===== src/rtl/port_arbiter.sv =====
// ============================================================================
// Module   : port_arbiter
// Function : 3-way round-robin packet arbiter; grant is held for PktLen flits.
//            Optional per-requester packet counters built only when the
//            ARB_STATS_EN macro is defined (counters read 0 otherwise).
// Revision : 1.0 - initial release
// ============================================================================
`default_nettype none

module port_arbiter #(
    parameter int DataWidth = 32,
    parameter int PktLen    = 4
) (
    input  logic                 i_clk,
    input  logic                 i_reset_n,
    input  logic [DataWidth-1:0] i_data1,
    input  logic [DataWidth-1:0] i_data2,
    input  logic [DataWidth-1:0] i_data3,
    input  logic                 i_data_valid1,
    input  logic                 i_data_valid2,
    input  logic                 i_data_valid3,
    output logic                 o_data_ready1,
    output logic                 o_data_ready2,
    output logic                 o_data_ready3,
    output logic [DataWidth-1:0] o_data,
    output logic                 o_data_valid,
    input  logic                 i_data_ready,
    output logic [2:0]           o_grant,
    output logic [15:0]          o_pkt_count1,
    output logic [15:0]          o_pkt_count2,
    output logic [15:0]          o_pkt_count3
);

    typedef enum logic {
        IDLE   = 1'b0,
        LOCKED = 1'b1
    } state_t;

    localparam logic [7:0] LAST_BEAT = 8'(PktLen - 1);

    state_t      state;
    logic [1:0]  ptr;        // last served requester, numbered 1..3
    logic [2:0]  grant;
    logic [7:0]  beat;
    logic [2:0]  winner;
    logic [1:0]  grant_num;
    logic        locked;
    logic        xfer;
    logic        last_xfer;

    assign locked    = (state == LOCKED);
    assign xfer      = o_data_valid & i_data_ready;
    assign last_xfer = xfer && (beat == LAST_BEAT);
    assign grant_num = grant[0] ? 2'd1 : (grant[1] ? 2'd2 : 2'd3);
    assign o_grant   = grant;

    // Round-robin search starts just after the last served requester.
    always_comb begin
        winner = 3'b000;
        case (ptr)
            2'd1: begin
                if      (i_data_valid2) winner = 3'b010;
                else if (i_data_valid3) winner = 3'b100;
                else if (i_data_valid1) winner = 3'b001;
            end
            2'd2: begin
                if      (i_data_valid3) winner = 3'b100;
                else if (i_data_valid1) winner = 3'b001;
                else if (i_data_valid2) winner = 3'b010;
            end
            default: begin
                if      (i_data_valid1) winner = 3'b001;
                else if (i_data_valid2) winner = 3'b010;
                else if (i_data_valid3) winner = 3'b100;
            end
        endcase
    end

    always_comb begin
        o_data       = '0;
        o_data_valid = 1'b0;
        if (locked) begin
            if (grant[0]) begin
                o_data       = i_data1;
                o_data_valid = i_data_valid1;
            end else if (grant[1]) begin
                o_data       = i_data2;
                o_data_valid = i_data_valid2;
            end else if (grant[2]) begin
                o_data       = i_data3;
                o_data_valid = i_data_valid3;
            end
        end
    end

    assign o_data_ready1 = locked & grant[0] & i_data_ready;
    assign o_data_ready2 = locked & grant[1] & i_data_ready;
    assign o_data_ready3 = locked & grant[2] & i_data_ready;

    always_ff @(posedge i_clk or negedge i_reset_n) begin
        if (!i_reset_n) begin
            state <= IDLE;
            ptr   <= 2'd3;
            grant <= 3'b000;
            beat  <= 8'd0;
        end else begin
            case (state)
                IDLE: begin
                    if (|winner) begin
                        state <= LOCKED;
                        grant <= winner;
                        beat  <= 8'd0;
                    end
                end
                LOCKED: begin
                    if (xfer) begin
                        if (beat == LAST_BEAT) begin
                            state <= IDLE;
                            grant <= 3'b000;
                            ptr   <= grant_num;
                            beat  <= 8'd0;
                        end else begin
                            beat <= beat + 8'd1;
                        end
                    end
                end
                default: state <= IDLE;
            endcase
        end
    end

`ifdef ARB_STATS_EN
    logic [15:0] pkt_count1;
    logic [15:0] pkt_count2;
    logic [15:0] pkt_count3;

    always_ff @(posedge i_clk or negedge i_reset_n) begin
        if (!i_reset_n) begin
            pkt_count1 <= 16'd0;
            pkt_count2 <= 16'd0;
            pkt_count3 <= 16'd0;
        end else if (last_xfer) begin
            if (grant[0]) pkt_count1 <= pkt_count1 + 16'd1;
            if (grant[1]) pkt_count2 <= pkt_count2 + 16'd1;
            if (grant[2]) pkt_count3 <= pkt_count3 + 16'd1;
        end
    end

    assign o_pkt_count1 = pkt_count1;
    assign o_pkt_count2 = pkt_count2;
    assign o_pkt_count3 = pkt_count3;
`else
    logic unused_last_xfer;
    assign unused_last_xfer = last_xfer;
    assign o_pkt_count1     = 16'd0;
    assign o_pkt_count2     = 16'd0;
    assign o_pkt_count3     = 16'd0;
`endif

endmodule

`default_nettype wire


===== config.mk =====
export PLATFORM = asap7
export DESIGN_NAME = port_arbiter
export DESIGN_NICKNAME = d
export VERILOG_FILES = /design/src/rtl/port_arbiter.sv
export SDC_FILE = /design/constraint.sdc
export NUM_CORES = 1
export LEC_CHECK = 0
export ABC_CLOCK_PERIOD_IN_PS = 540
export BUFFER_PORTS_ARGS = -buffer_cell BUFx2_ASAP7_75t_R
export CAP_MARGIN = 0
export CORE_UTILIZATION = 30
export CORNER = TC
export CTS_BUF_LIST = BUFx2_ASAP7_75t_R
export CTS_CLUSTER_SIZE = 25
export DETAILED_ROUTE_END_ITERATION = 12
export PLACE_DENSITY_LB_ADDON = 0.3
export SLEW_MARGIN = 10
export SYNTH_ARGS = -nofsm -noshare
export SYNTH_HDL_FRONTEND = slang
export SYNTH_SLANG_ARGS = --single-unit

===== constraint.sdc =====
# times in ps, capacitances in fF
create_clock -name i_clk -period 540 [get_ports i_clk]
set_input_delay 27 -clock i_clk [delete_from_list [all_inputs] [get_ports i_clk]]
set_output_delay 27 -clock i_clk [all_outputs]
set_load 10 [all_outputs]

# --- Word-level counts from Yosys, hierarchy flattened ---
# Index checks and enable logic that the tools add are counted.
# Widths: inputs -> output; s select.
classes:
  n_addsub: 1
  n_eq_ne: 6
  mux: 32
  bitwise: 8
  n_reduce_logical: 4
ops:
  columns: ["cell", "n"]
  rows:
  - ["$mux 32", 4]
  - ["$mux 3", 9]
  - ["$mux 8", 3]
  - ["$pmux 8 s2", 1]
  - ["$pmux 3 s2", 2]
  - ["$mux 1", 9]
  - ["$add 8x1->8 const B", 1]
  - ["$eq 8x2->1 const B", 1]
  - ["$and 1x1->1", 7]
  - ["$mux 2", 3]
  - ["$reduce_and 3->1", 2]
  - ["$ne 2x1->1 const B", 2]
  - ["$reduce_or 3->1", 1]
  - ["$eq 2x1->1 const B", 1]
  - ["$eq 2x2->1 const B", 1]
  - ["$ne 2x2->1 const B", 1]
  - ["$pmux 1 s2", 1]
  - ["$reduce_and 2->1", 1]
  - ["$not 1->1", 1]
totals:
  ff_bits: 14
  in_bits: 102
  output_inout_bits: 87
  wordCells: 55

# --- Longest topological paths before layout ---
# Gate-level depths: netlist of run 1.
logic_depth:
  word_depth: 7
  mapped_depth: 6
  mapped_depth_nobuf: 4

# --- Worst setup path before layout of run 1 ---
# Ideal clock, no wire load.
synth_timing:
  path_type: "register to output"
  start: "register grant[1] (netlist: o_grant[1])"
  end: "output port o_data[24]"
  arrival_time_ps: 237.0
  t_required_ps: 513.0
  path_slack_ps: 276.0
  stages_incl_launch_ff: 6
  n_path_buf: 2
  cell_sequence: "DFFASRHQNx1 INVx1 BUFx3 BUFx2 AO221x1 OA211x2"
synth_via:
  elab_chain_len: 3
synth_lines:
  columns: ["item", "line", "source"]
  rows:
  - ["from (decl)", "43", "logic [2:0] grant;"]
  - ["from (signal assigned)", "111", "grant <= winner;"]
  - ["$mux 32", "86", "end else if (grant[1]) begin"]
  - ["$mux 32", "83", "if (grant[0]) begin"]
  - ["$mux 32", "82", "if (locked) begin"]
  - ["to (decl)", "25", "output logic [DataWidth-1:0] o_data,"]
# Every way passes these cells.

# --- Final worst setup path of run 1 ---
layout_timing:
  start: "register state (netlist: locked)"
  end: "output port o_data[5]"
layout_via:
  elab_chain_len: 1
layout_lines:
  columns: ["item", "line", "source"]
  rows:
  - ["from (decl)", "41", "state_t state;"]
  - ["from (signal assigned)", "102", "state <= IDLE;"]
  - ["from (signal assigned)", "110", "state <= LOCKED;"]
  - ["from (signal assigned)", "118", "state <= IDLE;"]
  - ["$mux 32", "82", null]
# Every way passes these cells.

==> flow_summary_export.csv, run 1 <==
group,metric,value,unit
finish,syn2layout_area_growth,37.2,%
critical_path,arrival,343,ps
finish,antenna_cells,0,
drt,ant_nets,0,
drt,num_vias,2965,
finish,design_area,37.1,µm²
drt,drc_errors,0,
sta,hold_violations,0,
sta,relSlewSlack,61.3,%
sta,skew,2.70,ps
finish,layout.nets,474,
worst_hold_path,hold_path_class,"in2async",
sta,tns,0,ps
critical_path,crit_required,513,ps
finish,final_util,42.7,%
clocking,clock_sinks,14,
sta,max_freq,2700,MHz
global_routing,grt_pass1_vias,2665,
place,dpl.cell_count,434,
critical_path,endpoint_kind,"output port",
power,p_leak,26.3,nW
synthesis,syn-cell-area,27.0,µm²
drt,wire_per_inst,2.12,µm
clocking,clk_pin_slew_worst_paths,25,ps
sta,report.final.slew_viol_count,0,
finish,final_cell_mix,"144 x BUFx2, 48 x TIELOx1, 35 x OA211x2",
clocking,cts_tree,"built",
global_routing,grt_overflow,0,
finish,final_common_cell,"BUFx2",
drt,drt-initial-drc-count,90,
synthesis,yosys_warnings,1,
finish,drive_above_1_share,54.9,%
sta,worst_pin_slew,124,ps
synthesis,async_reset_ff_share,100,%
global_routing,grt_max_degree,39,
place,placed_area,36.8,µm²
floorplanning,dieArea,132,µm²
clocking,cts_root_buf,"BUFx2",
sta,finalWorstSetupSlack,170,ps
synthesis,ys_seq_elements,14,
drt,wirelength,928,µm
synthesis,syn_avg_cell_area,0.116,µm²
power,ir_worst_vdd,0.00443,V
clocking,cts_buffers,3,
sta,rsz0062_at_grt,"no",
synthesis,syn_inst,233,
run,maxCapViolCount,0,
clocking,cts_resized,0,
place,dp_slack,223,ps
clocking,clock_path_buffers,2,
sta,finalCriticalPeriod,370,ps
floorplanning,core-area,86.8,µm²
synthesis,yosysUniqueCellTypes,38,
clocking,h-tree-depth,1,
synthesis,seq_area_frac_synth,19.6,%
floorplanning,die_h,11.5,µm
floorplanning,num_io_pins,189,
drt,first_pass_iters,4,
power,power.density,15300,nW/µm²
sta,finalSetupViolCount,0,
critical_path,crit_path_start_kind,"flop",
finish,nFillCells,483,
floorplanning,rows,34,
global_routing,grt_usage,8.08,%
place,io_buffers,140,
place,place_hpwl,743,µm
sta,post-route-period-util,68.6,%
clocking,insertion_delay,42,ps
drt,vias_per_cell,6.77,
critical_path,cp_max_fo,20,
finish,stdcell_count,438,
global_routing,grt_pass1_wl,1.40,mm
floorplanning,start_util,31.2,%
floorplanning,die_w,11.5,µm
place,place_congestion,0.537,
outcome,status,"finished clean",
critical_path,path_class,"reg2out",
synthesis,ys.flop_type,"DFFASRHQNx1",
## logic make-up (layout without fill, tap and decap cells)
| logic type | after synthesis | count (layout) | synth area share, % |
|---|---|---|---|
| compound gates | 96 | 96 | 44.7 |
| buf+inv | 85 | 162 | 22.4 |
| flops | 14 | 14 | 19.6 |
| other cells | 2 | 62 | 0.324 |
| simple gates | 36 | 36 | 12.9 |
## registers in the layout (all words and copies together) (netlist names)
signal   count
beat         8
locked       1
o_grant      3
ptr          2
## stage by stage
stage	total power, W	hold WS [ps]
final	0.000568	0.564
after global routing	0.000585	0.357
after CTS	0.000570	2.10
after detailed placement	0.000555	38.0
after global placement	0.000554	37.1
after floorplan	0.000481	0.332
## repair_timing
item | in CTS | in global routing
endpoints found under the hold margin | 14 | 0
setup buffers | 0 | 0
hold buffers | 1 | 0
setup endpoints to repair | 0 | 0
## critical path, stage by stage, from the launching register on
cell,delay (ps)
DFFASRHQNx1,92
INVx1,68
BUFx3,52
OA211x2,46
BUFx2,36
## cells in the mapped netlist (all sizes together), types with 3 or more instances
cell       count  share of area, %
OA211         35                15
AO221         33                18
DFFASRHQN     14                20
INV           15               2.7
AND4           4               1.6
AO21          12               3.9
AND2           6               1.9
AND5           3               1.3
AND3           5               1.6
OR3            4               1.3
OA21           4               1.5
NOR2           5               1.6
BUF           70                20
## power by group
part | total (W) | leakage, nW | switching (W) | internal (W)
Sequential | 0.0000398 | 2.29 | 0.00000784 | 0.0000320
Combinational | 0.000513 | 23.8 | 0.000348 | 0.000165
Clock | 0.0000153 | 0.205 | 0.00000951 | 0.00000577
## worst paths after layout
path	end	cells past startpoint	slack [ps]	from
worst max-delay path	o_data[5]	4	170	locked
worst min-delay path	beat[2]	2	0.6	i_reset_n
worst max register to register	beat[1]	4	229	locked
worst min register to register	beat[4]	1	67	beat[4]
max in group asynchronous	ptr[0]	2	498	i_reset_n
min in group i_clk	o_grant[2]	2	15	i_data_valid3
## cell type report
cell class                 count  area [µm²]  share of cell area, %
multi-input combinational    132        15.6                   42.0
timing repair buffer         144        10.5                   28.4
sequential                    14        5.31                   14.3
tie                           62        2.71                   7.31
tap                           68        1.98                   5.35
inverter                      15       0.729                   1.97
clock buffer                   3       0.219                  0.590
## per-layer routing
metal  up-vias  GRT usage (%)  wire length, µm
M1        1073              -                -
M2        1480           17.5              321
M3         314           14.5              392
M4          98           3.82              123
M5           0           4.10               91
M6           0              0                0
M7           -              0                0
Note: power is estimated with default switching activity, not from simulation.
==> run 2: changes to the inputs <==
ABC_CLOCK_PERIOD_IN_PS = 360   (was 540)
clock period = 360 ps   (was 540 ps; I/O delays follow)
==> run 2 against run 1 <==
Routed wire length grew 1.5%. Clock skew up 1.5 ps. First-iteration DRC count up 69%. Via count is 1.4% higher. Worst hold slack improved by 2.7 ps. Design area grew 0.83%. Cell count rose by 0.91%. Count of clock-buffer cells in the layout is the same. Sequential share of layout area down 0.12 points. Sequential power up 51%. Clock power grew 71%. Critical path depth is 1 higher. Critical path type unchanged. Largest power group unchanged.
==> flow_summary_export.csv, run 2 (synthesis gave the netlist of run 1 again) <==
group,metric,value,unit
worst_hold_path,hold_path_class,"in2reg",
sta,post-route-period-util,91.4,%
finish,antenna_cells,0,
critical_path,cp_max_fo,32,
global_routing,grt_usage,8.10,%
drt,num_vias,3007,
finish,stdcell_count,442,
sta,tns,0,ps
sta,report.final.slew_viol_count,0,
floorplanning,num_io_pins,189,
global_routing,grt_overflow,0,
place,place_congestion,0.532,
sta,relSlewSlack,65.7,%
place,io_buffers,140,
drt,m4_length,138,µm
sta,finalCriticalPeriod,329,ps
global_routing,use_m2,17.4,%
sta,hold_violations,0,
sta,skew,4.19,ps
critical_path,crit_chain,"INVx2 -> AND2x2 -> AO221x1 -> OA211x2 -> BUFx2",
global_routing,top_usage_layer,"M2",
global_routing,m3_usage,14.9,%
clocking,cts_hold_buf,2,
floorplanning,start_util,31.2,%
clocking,clk_pin_slew_worst_paths,28,ps
run,maxCapViolCount,0,
power,p_leak,26.8,nW
critical_path,crit_slowest_cell,"DFFASRHQNx1",
clocking,clock_path_buffers,2,
drt,wirelength,942,µm
sta,rsz0062_at_grt,"no",
drt,drt-initial-drc-count,152,
clocking,cts_buffers,3,
drt,drc_errors,0,
global_routing,grt_max_degree,35,
clocking,cts_tree,"built",
critical_path,crit_required,342,ps
place,dpl.cell_count,436,
drt,wire_per_inst,2.13,µm
finish,drive_above_1_share,55.3,%
floorplanning,rows,34,
sta,worst_pin_slew,110,ps
clocking,cts_resized,0,
floorplanning,core-area,86.8,µm²
critical_path,crit_path_start_kind,"flop",
clocking,h-tree-depth,1,
global_routing,m4_usage,3.73,%
power,ir_worst_vdd,0.00675,V
sta,finalSetupViolCount,0,
clocking,clock_sinks,14,
power,power.density,23000,nW/µm²
finish,largest_register_ffs,8,
finish,final_cell_mix,"145 x BUFx2, 48 x TIELOx1, 35 x OA211x2",
global_routing,grt_pass1_vias,2735,
finish,syn2layout_area_growth,38.3,%
drt,ant_nets,0,
sta,max_freq,3040,MHz
drt,vias_per_cell,6.80,
outcome,status,"finished clean",
drt,first_pass_iters,4,
place,place_hpwl,743,µm
finish,nFillCells,484,
floorplanning,die_h,11.5,µm
clocking,cts_setup_buffers,0,
global_routing,grt_pass1_wl,1.40,mm
finish,final_common_cell,"BUFx2",
finish,top_register,"beat",
critical_path,path_class,"reg2out",
floorplanning,die_w,11.5,µm
critical_path,endpoint_kind,"output port",
floorplanning,dieArea,132,µm²
critical_path,slowest_delay,65,ps
drt,m3_length,405,µm
clocking,insertion_delay,45,ps
critical_path,rrSetupSlack,79,ps
finish,layout.nets,477,
clocking,cts_root_buf,"BUFx2",
critical_path,arrival,311,ps
drt,m2Wirelength,314,µm
run 2: cell count changes in the layout (fill, tap and decap cells not counted), sizes merged:
cell,delta
INV,+1
BUF,+3
run 2: final cells by class:
type | count | area (µm²) | share of cell area, %
Clock inverter | 1 | 0.0583 | 0.156
Tie cell | 62 | 2.71 | 7.25
Clock buffer | 3 | 0.219 | 0.585
Timing Repair Buffer | 147 | 10.8 | 28.9
Tap cell | 68 | 1.98 | 5.30
Sequential cell | 14 | 5.31 | 14.2
Inverter | 15 | 0.729 | 1.95
Multi-Input combinational cell | 132 | 15.6 | 41.7
run 2: path summary, 6_finish.rpt:
path	start	to	depth (start not counted)
min in group asynchronous	i_reset_n	beat[6]	3
min reg2reg	beat[4]	beat[4]	1
max in group asynchronous	i_reset_n	ptr[0]	3
min	i_data_valid3	o_grant[2]	2
max reg2reg	o_grant[0]	beat[2]	5
max	o_grant[2]	o_data[5]	5
run 2: stage by stage:
step	total power [W]	instance area (µm²)	setup WS (ps)	hold slack (ps)	utilization (%)
2_1_floorplan	0.000721	29.7	105	-8.67	-
3_3_place_gp	0.000835	37.0	81.6	28.0	42.6
3_5_place_dp	0.000836	37.0	79.6	28.0	42.6
4_1_cts	0.000862	37.4	31.4	1.13	43.1
5_1_grt	0.000884	37.4	17.8	0.576	43.1
6_report	0.000860	37.4	31.0	3.30	43.1
run 2: routing by layer:
| layer | up-vias | share of wire (%) |
|---|---|---|
| M5 | 0 | 8.9 |
| M7 | - | 0 |
| M3 | 319 | 43 |
| M4 | 97 | 15 |
| M1 | 1080 | - |
| M6 | 0 | 0 |
| M2 | 1511 | 33 |
run 2: worst max-delay path: cells and delay by family (launching register included):
family,cells,cell delay [ps]
simple gates,1,61
flops,1,65
buf+inv,2,57
compound gates,2,72
run 2: where the power goes:
group | switching [W] | internal [W] | total (W)
Clock | 0.0000168 | 0.00000933 | 0.0000261
Sequential | 0.0000122 | 0.0000479 | 0.0000601
Combinational | 0.000524 | 0.000250 | 0.000774
==> run 3: changes to the inputs <==
ABC_CLOCK_PERIOD_IN_PS = 290   (was 360)
clock period = 290 ps   (was 360 ps; I/O delays follow)
==> run 3 against run 2 <==
Global-route usage is 0.13 points higher. Sequential share of layout area is 0.84 points lower. Critical path depth stayed put. Clock power is 8.4% higher. Design area is 6.3% higher.
==> flow_summary_export.csv, run 3 (synthesis gave the netlist of run 1 again) <==
group,metric,value,unit
outcome,status,"finished clean",
critical_path,crit_chain,"INVx2 -> BUFx12f -> AO221x1 -> OA211x2 -> BUFx3",
critical_path,crit_path_start_kind,"flop",
sta,finalSetupViolCount,0,
clocking,h-tree-depth,1,
critical_path,endpoint_kind,"output port",
sta,relSlewSlack,77.3,%
drt,m4_length,138,µm
finish,largest_register_ffs,8,
critical_path,cp_max_fo,33,
drt,drt-initial-drc-count,127,
drt,num_vias,3065,
power,power.switching,0.000703,W
floorplanning,die_w,11.5,µm
sta,skew,3.49,ps
floorplanning,core-area,86.8,µm²
floorplanning,start_util,31.2,%
clocking,cts_root_buf,"BUFx2",
clocking,cts_tree,"built",
place,place_congestion,0.529,
clocking,clock_path_buffers,2,
sta,fin_hold_ws,3.44,ps
drt,m2Wirelength,317,µm
sta,post-route-period-util,98.2,%
global_routing,grt_usage,8.23,%
finish,stdcell_count,455,
clocking,cts_buffers,3,
global_routing,grt_pass1_wl,1.43,mm
critical_path,path_class,"reg2out",
sta,worst_pin_slew,72.7,ps
finish,seqCellArea,5.31,µm²
finish,layout.nets,491,
place,io_buffers,140,
critical_path,crit_slowest_cell,"DFFASRHQNx1",
power,power_frac_seq,6.1,%
drt,first_pass_iters,4,
place,place_hpwl,750,µm
critical_path,crit_required,276,ps
drt,wire_per_inst,2.06,µm
clocking,insertion_delay,42,ps
power,internal_power,0.000467,W
floorplanning,die_h,11.5,µm
place,dpl.cell_count,442,
global_routing,grt_max_degree,37,
place,placed_area,37.8,µm²
power,p_sw_share,60.1,%
floorplanning,num_io_pins,189,
sta,tns,0,ps
sta,finalCriticalPeriod,285,ps
finish,nFillCells,477,
worst_hold_path,hold_path_class,"in2async",
finish,drive_above_1_share,57.4,%
drt,drc_errors,0,
global_routing,grt_overflow,0,
critical_path,slowest_delay,72,ps
drt,ant_nets,0,
finish,design_area,39.7,µm²
drt,wirelength,938,µm
global_routing,grt_pass1_vias,2802,
power,p_leak,31.4,nW
sta,max_freq,3510,MHz
power,comb_power_share,91.4,%
power,clkPwrFrac,2.4,%
run,maxCapViolCount,0,
finish,multi_input_area,15.7,µm²
clocking,clk_pin_slew_worst_paths,26,ps
finish,top_register,"beat",
critical_path,arrival,270,ps
sta,hold_violations,0,
power,ir_worst_vdd,0.00948,V
floorplanning,dieArea,132,µm²
finish,antenna_cells,0,
clocking,clock_sinks,14,
drt,vias_per_cell,6.74,
finish,syn2layout_area_growth,47.0,%
sta,report.final.slew_viol_count,0,
finish,final_common_cell,"BUFx2",
drt,m3_length,391,µm
finish,final_cell_mix,"113 x BUFx2, 48 x TIELOx1, 40 x BUFx3",
floorplanning,rows,34,
power,power.density,29400,nW/µm²
## run 3: cell count changes in the layout (fill, tap and decap cells not counted), moves of 3 or more
| cell | previous run | this run |
|---|---|---|
| BUFx3 | 5 | 40 |
| BUFx2 | 145 | 113 |
| BUFx6f | 0 | 6 |
| BUFx4f | 0 | 3 |
## run 3: path summary, 6_finish.rpt
kind,from,slack (ps),cells after the start,endpoint
max,o_grant[1],5,5,o_data[2]
min,i_reset_n,3,3,beat[5]
max reg2reg,o_grant[0],13,6,beat[2]
min reg2reg,beat[4],65,1,beat[4]
max in group asynchronous,i_reset_n,246,3,ptr[1]
min in group i_clk,i_data_valid1,9,2,o_grant[0]
## run 3: power by group through the flow
stage	Combinational (W)	Clock (W)	Sequential, W
2_1_floorplan	0.000824	0	0.0000713
3_3_place_gp	0.000984	0	0.0000744
3_5_place_dp	0.000987	0	0.0000745
4_1_cts	0.00104	0.0000284	0.0000718
5_1_grt	0.00110	0.0000305	0.0000726
6_report	0.00107	0.0000283	0.0000718
## run 3: layer usage
layer	part of all wire, %	up-vias	global-route usage (%)
M1	-	1107	-
M2	34	1545	18.4
M3	42	321	14.6
M4	15	92	3.40
M5	9.7	0	4.35
M6	0	0	0
M7	0	-	0
## run 3: layout make-up
cell class,instances,share of cell area [%]
clock buffer,3,0.550
inverter,15,1.87
multi-input combinational,132,39.5
sequential,14,13.4
tap,68,4.99
tie,62,6.83
timing repair buffer,160,32.7
timing repair inverter,1,0.147
## run 3: timing repair
action,in CTS,in global routing
gates resized for setup,34,7
endpoints found under the hold margin,14,1
setup buffers,1,5
hold buffers,2,1
pin swaps,0,1
gates cloned,1,0
setup endpoints to repair,33,33
## run 3: critical path: cells and delay by family (launching register included)
kind,cells,cell delay [ps]
flops,1,72
compound gates,2,68
buf+inv,3,80
## run 3: through the flow
stage | setup slack, ps | power [W] | util (%)
finish | 5.14 | 0.00117 | 45.8
global route | -0.198 | 0.00120 | 45.8
CTS | 0.710 | 0.00114 | 44.8
detailed placement | 22.6 | 0.00106 | 43.5
global placement | 23.7 | 0.00106 | 43.5
floorplan | 38.5 | 0.000895 | -
